<file path="src/rtl/sp_exec_unit.sv">
// Execute stage: single-cycle ALU/AGU ops plus an iterative shifter, with a registered result.
// Optional multiplier for func 1001 is enabled by defining SP_EXEC_MUL_EN.
module sp_exec_unit #(
    parameter int unsigned XLEN           = 32,
    parameter int unsigned SHIFT_STEP     = 1,
    parameter int unsigned REG_ADDR_WIDTH = 3
) (
    input  logic                      clk_i,
    input  logic                      arst_i,
    input  logic                      in_valid_i,
    output logic                      in_ready_o,
    input  logic [3:0]                func_i,
    input  logic [XLEN-1:0]           op_a_i,
    input  logic [XLEN-1:0]           op_b_i,
    input  logic [REG_ADDR_WIDTH-1:0] rd_i,
    output logic                      out_valid_o,
    input  logic                      out_ready_i,
    output logic [XLEN-1:0]           result_o,
    output logic [REG_ADDR_WIDTH-1:0] rd_o,
    output logic                      err_o,
    output logic                      busy_o
);

    localparam int unsigned ShAmtW = $clog2(XLEN);
    // One extra bit so SHIFT_STEP == XLEN is representable.
    localparam int unsigned RemW = ShAmtW + 1;
    localparam logic [RemW-1:0] StepMax = RemW'(SHIFT_STEP);

    typedef enum logic [0:0] {StIdle, StShift} state_e;

    state_e                    state_q, state_d;
    logic [XLEN-1:0]           sh_val_q, sh_val_d;
    logic [RemW-1:0]           sh_rem_q, sh_rem_d;
    logic                      sh_left_q, sh_left_d;
    logic [REG_ADDR_WIDTH-1:0] sh_rd_q, sh_rd_d;
    logic                      out_valid_q, out_valid_d;
    logic [XLEN-1:0]           result_q, result_d;
    logic [REG_ADDR_WIDTH-1:0] rd_q, rd_d;
    logic                      err_q, err_d;

    logic                      out_free;
    logic                      accept;
    logic                      is_shift;
    logic [RemW-1:0]           in_amt;
    logic [XLEN-1:0]           alu_res;
    logic                      alu_err;
    logic [RemW-1:0]           step_amt;
    logic [XLEN-1:0]           sh_stepped;

    assign out_free   = !out_valid_q || out_ready_i;
    assign in_ready_o = (state_q == StIdle) && out_free;
    assign accept     = in_valid_i && in_ready_o;
    assign busy_o     = (state_q == StShift);

    // Shift codes are x1x0 with bit 2 set: 0100/1100 right, 0110/1110 left.
    assign is_shift = func_i[2] && !func_i[0];
    assign in_amt   = RemW'(op_b_i[ShAmtW-1:0]);

    assign step_amt   = (sh_rem_q > StepMax) ? StepMax : sh_rem_q;
    assign sh_stepped = sh_left_q ? (sh_val_q << step_amt) : (sh_val_q >> step_amt);

    always_comb begin
        alu_res = '0;
        alu_err = 1'b0;
        case (func_i)
            4'b0011, 4'b0001,
            4'b0010, 4'b1010: alu_res = op_a_i + op_b_i;
            4'b1011:          alu_res = op_a_i - op_b_i;
            4'b0101:          alu_res = op_a_i & op_b_i;
            4'b1101:          alu_res = op_a_i | op_b_i;
            4'b1111:          alu_res = op_a_i ^ op_b_i;
            4'b0111:          alu_res = ~op_a_i;
            // Zero-amount shifts complete here; nonzero ones go to the FSM.
            4'b0110, 4'b1110,
            4'b0100, 4'b1100: alu_res = op_a_i;
`ifdef SP_EXEC_MUL_EN
            4'b1001:          alu_res = op_a_i * op_b_i;
`endif
            default:          alu_err = 1'b1;
        endcase
    end

    always_comb begin
        state_d     = state_q;
        sh_val_d    = sh_val_q;
        sh_rem_d    = sh_rem_q;
        sh_left_d   = sh_left_q;
        sh_rd_d     = sh_rd_q;
        out_valid_d = out_valid_q && !out_ready_i;
        result_d    = result_q;
        rd_d        = rd_q;
        err_d       = err_q;

        case (state_q)
            StIdle: begin
                if (accept) begin
                    if (is_shift && (in_amt != '0)) begin
                        state_d   = StShift;
                        sh_val_d  = op_a_i;
                        sh_rem_d  = in_amt;
                        sh_left_d = func_i[1];
                        sh_rd_d   = rd_i;
                    end else begin
                        out_valid_d = 1'b1;
                        result_d    = alu_res;
                        rd_d        = rd_i;
                        err_d       = alu_err;
                    end
                end
            end
            StShift: begin
                sh_val_d = sh_stepped;
                sh_rem_d = sh_rem_q - step_amt;
                // With remaining at 0 the shifter idles until the output register frees.
                if ((sh_rem_d == '0) && out_free) begin
                    state_d     = StIdle;
                    out_valid_d = 1'b1;
                    result_d    = sh_stepped;
                    rd_d        = sh_rd_q;
                    err_d       = 1'b0;
                end
            end
            default: state_d = StIdle;
        endcase
    end

    always_ff @(posedge clk_i or posedge arst_i) begin
        if (arst_i) begin
            state_q     <= StIdle;
            sh_val_q    <= '0;
            sh_rem_q    <= '0;
            sh_left_q   <= 1'b0;
            sh_rd_q     <= '0;
            out_valid_q <= 1'b0;
            result_q    <= '0;
            rd_q        <= '0;
            err_q       <= 1'b0;
        end else begin
            state_q     <= state_d;
            sh_val_q    <= sh_val_d;
            sh_rem_q    <= sh_rem_d;
            sh_left_q   <= sh_left_d;
            sh_rd_q     <= sh_rd_d;
            out_valid_q <= out_valid_d;
            result_q    <= result_d;
            rd_q        <= rd_d;
            err_q       <= err_d;
        end
    end

    assign out_valid_o = out_valid_q;
    assign result_o    = result_q;
    assign rd_o        = rd_q;
    assign err_o       = err_q;

endmodule

</file>
<file path="config.mk">
export PLATFORM = ihp-sg13g2
export DESIGN_NAME = sp_exec_unit
export DESIGN_NICKNAME = d
export VERILOG_FILES = /design/src/rtl/sp_exec_unit.sv
export SDC_FILE = /design/constraint.sdc
export NUM_CORES = 1
export LEC_CHECK = 0
export ABC_AREA = 1
export BUFFER_PORTS_ARGS = -buffer_cell sg13g2_buf_2
export CAP_MARGIN = 20
export CORE_MARGIN = 25
export CORE_UTILIZATION = 40
export DETAILED_ROUTE_END_ITERATION = 16
export SKIP_CTS_REPAIR_TIMING = 1
export SKIP_LAST_GASP = 1
export SLEW_MARGIN = 15
export SYNTH_ARGS = -nofsm -noshare
export SYNTH_HDL_FRONTEND = slang
export SYNTH_SLANG_ARGS = --single-unit
</file>
<file path="constraint.sdc">
create_clock -name clk_i -period 3.85 [get_ports clk_i]
set_input_delay 0.5775 -clock clk_i [delete_from_list [all_inputs] [get_ports clk_i]]
set_output_delay 0.5775 -clock clk_i [all_outputs]
set_load 0.05 [all_outputs]
</file>
==> flow_metrics.env, run 1 <==
export IMPL_cts_tree="done"
export IMPL_synth_most_common_cell="nand2_1"
export IMPL_drt_wl_total_um=36100
export IMPL_worstPathRequired_ps=4020
export IMPL_row_count=48
export IMPL_total_power_w=0.00463
export IMPL_synth_xor_area_share_pct=3.76
export IMPL_dominantRegCellSynth="dfrbpq_1"
export IMPL_setup_violations=0
export IMPL_regArea_um2=3920
export IMPL_outcome="complete, but fails checks"
export IMPL_violations="max-fanout violations"
export IMPL_slowest_delay_ps=210
export IMPL_ys_seq_area_share_pct=29.0
export IMPL_place_hpwl_um=29800
export IMPL_fmax_mhz=266
export IMPL_avgViaCountPerCell=6.09
export IMPL_hold_class="register to register"
export IMPL_grt_pass1_wl_um=54500
export IMPL_gp_routability_congestion=0.538
export IMPL_final_area_um2=15800
export IMPL_fp_dieW_um=234
export IMPL_cp_common_cell="nand3_1"
export IMPL_tightestPinTransition_ps=372
export IMPL_multi_input_area_um2=8130
export IMPL_crit_path_end_kind="register"
export IMPL_place_area_um2=14800
export IMPL_fin_worst_skew_ps=5.35
export IMPL_synthMuxAreaShare_pct=0.402
export IMPL_cp_start_kind="input port"
export IMPL_comb_power_share_pct=40.3
export IMPL_yosysUniqueCellTypes=31
export IMPL_synth_top_area_cell="dfrbpq_1"
export IMPL_synth_commonest_cells="nand2_1, a21oi_1, inv_1"
export IMPL_critPathTopFamily="simple AND/OR/NAND/NOR gates"
export IMPL_io_buffers=113
export IMPL_via_count=8478
export IMPL_worst_path_buf_inv=2
export IMPL_path_class="input port to register"
export IMPL_critPathSlowestCell="nor4_2"
export IMPL_path_depth=27
export IMPL_finalCritPeriodShare_pct=97.7
export IMPL_cts_root_buffer="buf_8"
export IMPL_place_inst=1355
export IMPL_power_per_cell_area_nw_per_um2=294
export IMPL_core_um2=33300
export IMPL_path_max_fanout=3
export IMPL_start_util_pct=40.7
export IMPL_die_h_um=234
export IMPL_leakage_nw=1150
export IMPL_post_synth_inst_count=1193
export IMPL_holdWs_ps=287
export IMPL_grtUsageTotal_pct=8.60
export IMPL_drive_gt1_share_pct=13.5
export IMPL_wire_per_inst_um=26.0
export IMPL_drv_fanout=1
export IMPL_io_pins=114
export IMPL_drc_errors=0
export IMPL_finish_net_count=1468
export IMPL_drt_iter0_drc=478
export IMPL_p_int_w=0.00295
export IMPL_yosys_top_cells_area="dfrbpq_1, a21oi_1, nand2_1, nand3_1, inv_1"
export IMPL_die_area_um2=54700
export IMPL_yosysWarnings=1
export IMPL_hold_violations=0
export IMPL_avgSynthCellArea_um2=11.3
export IMPL_synth_compound_area_share_pct=24.3
export IMPL_holdPathStages=2
export IMPL_clk_pin_slew_worst_paths_ps=30
export IMPL_cts_buffer_depth=2
export IMPL_rsz0062_at_grt="yes"
export IMPL_min_period_ps=3760
export IMPL_maxSlewViolCount=0
export IMPL_ff2ff_path_depth=11
export IMPL_antenna_cells=0
export IMPL_yosys_area_share_simple_pct=31.4
export IMPL_final_instance_count_excl_fill=1391
export IMPL_fill_cells=2163
export IMPL_arrival_ps=3940
export IMPL_antenna_found_initial=0
export IMPL_swShare_pct=36.2
export IMPL_synth_comb_area_leader="simple AND/OR/NAND/NOR gates"
export IMPL_grt_overflow_total=0
export IMPL_drtAntennaViolNets=0
export IMPL_grt_max_degree=17
export IMPL_yosys_area_top_type_share_pct=29.0
export IMPL_p_switching_w=0.00168
export IMPL_clkPwrFrac_pct=19.3
export IMPL_maxCapViolations=0
export IMPL_clk_latency_ps=300
export IMPL_cts_sinks=80
export IMPL_ir_worst_vdd_mv=12.8
export IMPL_relSlewSlack_pct=85.2
export IMPL_htreeDepth=4
export IMPL_first_pass_iters=5
export IMPL_seq_power_share_pct=40.4
export IMPL_grt_pass1_vias=8349
export IMPL_syn2layout_area_growth_pct=16.7
export IMPL_nWellTaps=0
export IMPL_syn_nets=1268
export IMPL_synth_seq_cells=80
export IMPL_post_synth_instance_area_um2=13500
export IMPL_cts_buffers_inserted=17
## layout make-up
type | count | area share [%]
clock buffers | 17 | 4.75
inverters | 163 | 5.81
multi-input cells | 884 | 51.5
flip-flops and latches | 80 | 24.8
repair buffers | 247 | 13.1
## through the flow
step                setup slack (ps)  util (%)  TNS (ps)
global placement               -34.2      44.4     -45.0
floorplan                        438         -         0
finish                          88.3      47.4         0
global route                    -148      47.4      -401
CTS                              190      46.7         0
detailed placement              -115      44.4      -290
## sequential cells by signal (all words and copies together), names as in the netlist, 3 cells and up
register  count
sh_rem_q      6
sh_rd_q       3
sh_val_q     32
rd_o          3
result_o     32
## final timing paths
kind,start,to,slack (ps)
max in group asynchronous,arst_i,err_o$_DFFE_PP0P_,2470
min in group asynchronous,arst_i,result_o[24]$_DFFE_PP0P_,620
max reg2reg,sh_rem_q[2]$_DFFE_PP0P_,result_o[1]$_DFFE_PP0P_,1720
max,op_b_i[2],result_o[31]$_DFFE_PP0P_,90
min,result_o[5]$_DFFE_PP0P_,result_o[5]$_DFFE_PP0P_,290
min reg2reg,result_o[5]$_DFFE_PP0P_,result_o[5]$_DFFE_PP0P_,290
## metal layers
metal	vias to the layer above	GRT usage (%)	wire length, um	part of all wire (%)
Metal4	0	0.255	1730	4.8
Metal5	-	0	0	0
Metal3	248	14.3	16300	45
Metal1	4389	-	-	-
Metal2	3841	20.5	18100	50
## cells in the final DEF, fill, tap and decap left out, types with 8 or more instances in the layout
cell type and instances:
inv_1 157, nor3_1 17, a21o_1 33, nand3_1 107, buf_2 111, and2_1 10, xnor2_1 33, o21ai_1 89
nand2_2 32, nor2b_1 21, a21oi_2 8, a22oi_1 49, nor2_1 106, buf_16 17, dfrbpq_1 80, nand2b_1 20
nand3b_1 8, buf_1 133, nand2_1 175, a21oi_1 155
## worst min-delay path, stage by stage (launching register included)
cell and delay, ps:
dfrbpq_1 170, nand2_1 40, o21ai_1 40
## power by group through the flow
stage                     Combinational, W  Sequential (W)  Clock (W)
after floorplan                    0.00106         0.00212          0
after global placement             0.00184         0.00188          0
after detailed placement           0.00185         0.00188          0
after CTS                          0.00186         0.00187   0.000903
after global routing               0.00207         0.00191   0.000931
final                              0.00187         0.00187   0.000892
## cells by family (layout without fill, tap and decap cells)
logic type / count (synthesis) / after routing
DFF: 80 / 80
and+or+nand+nor: 510 / 510
AOI/OAI and AO/OA: 336 / 336
muxes: 3 / 3
buffers and inverters: 229 / 427
xor gates and xnor gates: 35 / 35
Power figures use the tool's default switching activity.
==> run 2: changes to the inputs <==
CELL_PAD_IN_SITES_DETAIL_PLACEMENT = 0   (was default)
CELL_PAD_IN_SITES_GLOBAL_PLACEMENT = 2   (was default)
CORE_UTILIZATION = 35   (was 40)
PLACE_DENSITY_LB_ADDON = 0.1   (was default)
==> flow_metrics.env, run 2 (synthesis results as in run 1) <==
export IMPL_via_count=8237
export IMPL_p_switching_w=0.00171
export IMPL_wl_metal2_um=19400
export IMPL_critPathSlowestCell="nand3_1"
export IMPL_holdWs_ps=283
export IMPL_tns_ps=0
export IMPL_worstPathRequired_ps=4030
export IMPL_cts_tree="done"
export IMPL_swShare_pct=36.7
export IMPL_cp_start_kind="input port"
export IMPL_cts_sinks=80
export IMPL_maxSlewViolCount=0
export IMPL_hold_violations=0
export IMPL_first_pass_iters=4
export IMPL_row_count=51
export IMPL_layout_common_cells="nand2_1, a21oi_1, inv_1"
export IMPL_setup_violations=0
export IMPL_antenna_found_initial=0
export IMPL_grt_pass1_vias=8467
export IMPL_ff2ff_path_depth=12
export IMPL_grt_pass1_wl_um=58700
export IMPL_clkPwrFrac_pct=19.4
export IMPL_grt_max_degree=17
export IMPL_drtAntennaViolNets=0
export IMPL_drc_errors=0
export IMPL_fill_cells=2555
export IMPL_top_layer="Metal4"
export IMPL_drive_gt1_share_pct=13.2
export IMPL_wl_metal3_um=19800
export IMPL_grt_overflow_total=0
export IMPL_drv_fanout=1
export IMPL_grtUsageTotal_pct=8.47
export IMPL_place_hpwl_um=33000
export IMPL_r2r_end="result_o[15]$_DFFE_PP0P_"
export IMPL_power_per_cell_area_nw_per_um2=297
export IMPL_maxCapViolations=0
export IMPL_leakage_nw=1430
export IMPL_r2r_start="sh_rem_q[2]$_DFFE_PP0P_"
export IMPL_drt_wl_total_um=39700
export IMPL_finalCritPeriodShare_pct=92.3
export IMPL_regArea_um2=3920
export IMPL_start_util_pct=35.8
export IMPL_die_area_um2=60800
export IMPL_seq_power_share_pct=40.1
export IMPL_rsz0062_at_grt="no"
export IMPL_multi_input_area_um2=8100
export IMPL_final_instance_count_excl_fill=1393
export IMPL_path_class="input port to register"
export IMPL_cts_buffers_inserted=17
export IMPL_relSlewSlack_pct=85.4
export IMPL_place_inst=1367
export IMPL_cts_buffer_depth=2
export IMPL_fp_dieW_um=247
export IMPL_final_area_um2=15700
export IMPL_drt_iter0_drc=369
export IMPL_avgViaCountPerCell=5.91
export IMPL_fmax_mhz=281
export IMPL_tightestPinTransition_ps=367
export IMPL_cp_common_cell="nand2_2"
export IMPL_io_buffers=113
export IMPL_min_period_ps=3550
export IMPL_comb_power_share_pct=40.4
export IMPL_p_int_w=0.00295
export IMPL_core_um2=37800
export IMPL_outcome="complete, but fails checks"
export IMPL_fin_worst_skew_ps=25.3
export IMPL_slowest_delay_ps=130
export IMPL_arrival_ps=3740
export IMPL_gp_routability_congestion=0.497
export IMPL_crit_start="op_b_i[2]"
export IMPL_r2r_setup_slack_ps=1660
export IMPL_dr_wl_metal4_um=502
export IMPL_wire_per_inst_um=28.5
export IMPL_die_h_um=247
export IMPL_io_pins=114
export IMPL_crit_path_end_kind="register"
export IMPL_htreeDepth=4
export IMPL_antenna_cells=0
export IMPL_syn2layout_area_growth_pct=16.0
export IMPL_ir_worst_vdd_mv=12.9
export IMPL_total_power_w=0.00466
export IMPL_clk_pin_slew_worst_paths_ps=30
export IMPL_nWellTaps=0
export IMPL_crit_end="result_o[30]$_DFFE_PP0P_"
export IMPL_finish_net_count=1470
export IMPL_path_max_fanout=3
export IMPL_hold_class="register to register"
export IMPL_place_area_um2=14900
export IMPL_final_common_cell="nand2_1"
export IMPL_clk_latency_ps=310
export IMPL_violations="max-fanout violations"
export IMPL_cts_root_buffer="buf_8"
-- run 2: stage by stage --
step	util, %	setup slack (ps)
2_1_floorplan	-	438
3_3_place_gp	39.4	17.7
3_5_place_dp	39.4	0.716
4_1_cts	41.4	314
5_1_grt	41.6	13.9
6_report	41.6	296
-- run 2: power by group through the flow --
stage | registers [W] | logic, W | clock network, W
after CTS | 0.00188 | 0.00189 | 0.000914
after global placement | 0.00188 | 0.00189 | 0
after detailed placement | 0.00188 | 0.00189 | 0
after global routing | 0.00191 | 0.00209 | 0.000957
final | 0.00187 | 0.00189 | 0.000906
after floorplan | 0.00212 | 0.00106 | 0
-- run 2: layout make-up --
cell class | instances | share of cell area, %
Multi-Input combinational cell | 884 | 51.6
Sequential cell | 80 | 25.0
Clock buffer | 17 | 4.78
Timing Repair Buffer | 249 | 12.9
Inverter | 163 | 5.72
-- run 2: routing by layer --
metal,track usage [%],vias up
Metal2,18.9,3740
Metal3,15.3,101
Metal5,0,-
Metal1,-,4396
Metal4,0,0
-- run 2: worst min-delay path by stage --
stage | end | depth (start not counted) | slack, ps | start
detailed placement | sh_rem_q[5]$_DFFE_PP0P_ | 1 | 270 | sh_rem_q[5]$_DFFE_PP0P_
finish | sh_rem_q[5]$_DFFE_PP0P_ | 1 | 280 | sh_rem_q[5]$_DFFE_PP0P_
global route | sh_rem_q[5]$_DFFE_PP0P_ | 1 | 300 | sh_rem_q[5]$_DFFE_PP0P_
global placement | sh_rem_q[5]$_DFFE_PP0P_ | 1 | 270 | sh_rem_q[5]$_DFFE_PP0P_
floorplan | sh_rem_q[5]$_DFFE_PP0P_ | 1 | 260 | sh_rem_q[5]$_DFFE_PP0P_
CTS | sh_rem_q[5]$_DFFE_PP0P_ | 1 | 280 | sh_rem_q[5]$_DFFE_PP0P_
-- run 2: critical path: cells and delay by family --
family	cells	cell delay, ps
AOI/OAI and AO/OA	1	70
xor gates and xnor gates	1	90
buffers and inverters	5	330
and+or+nand+nor	35	2690
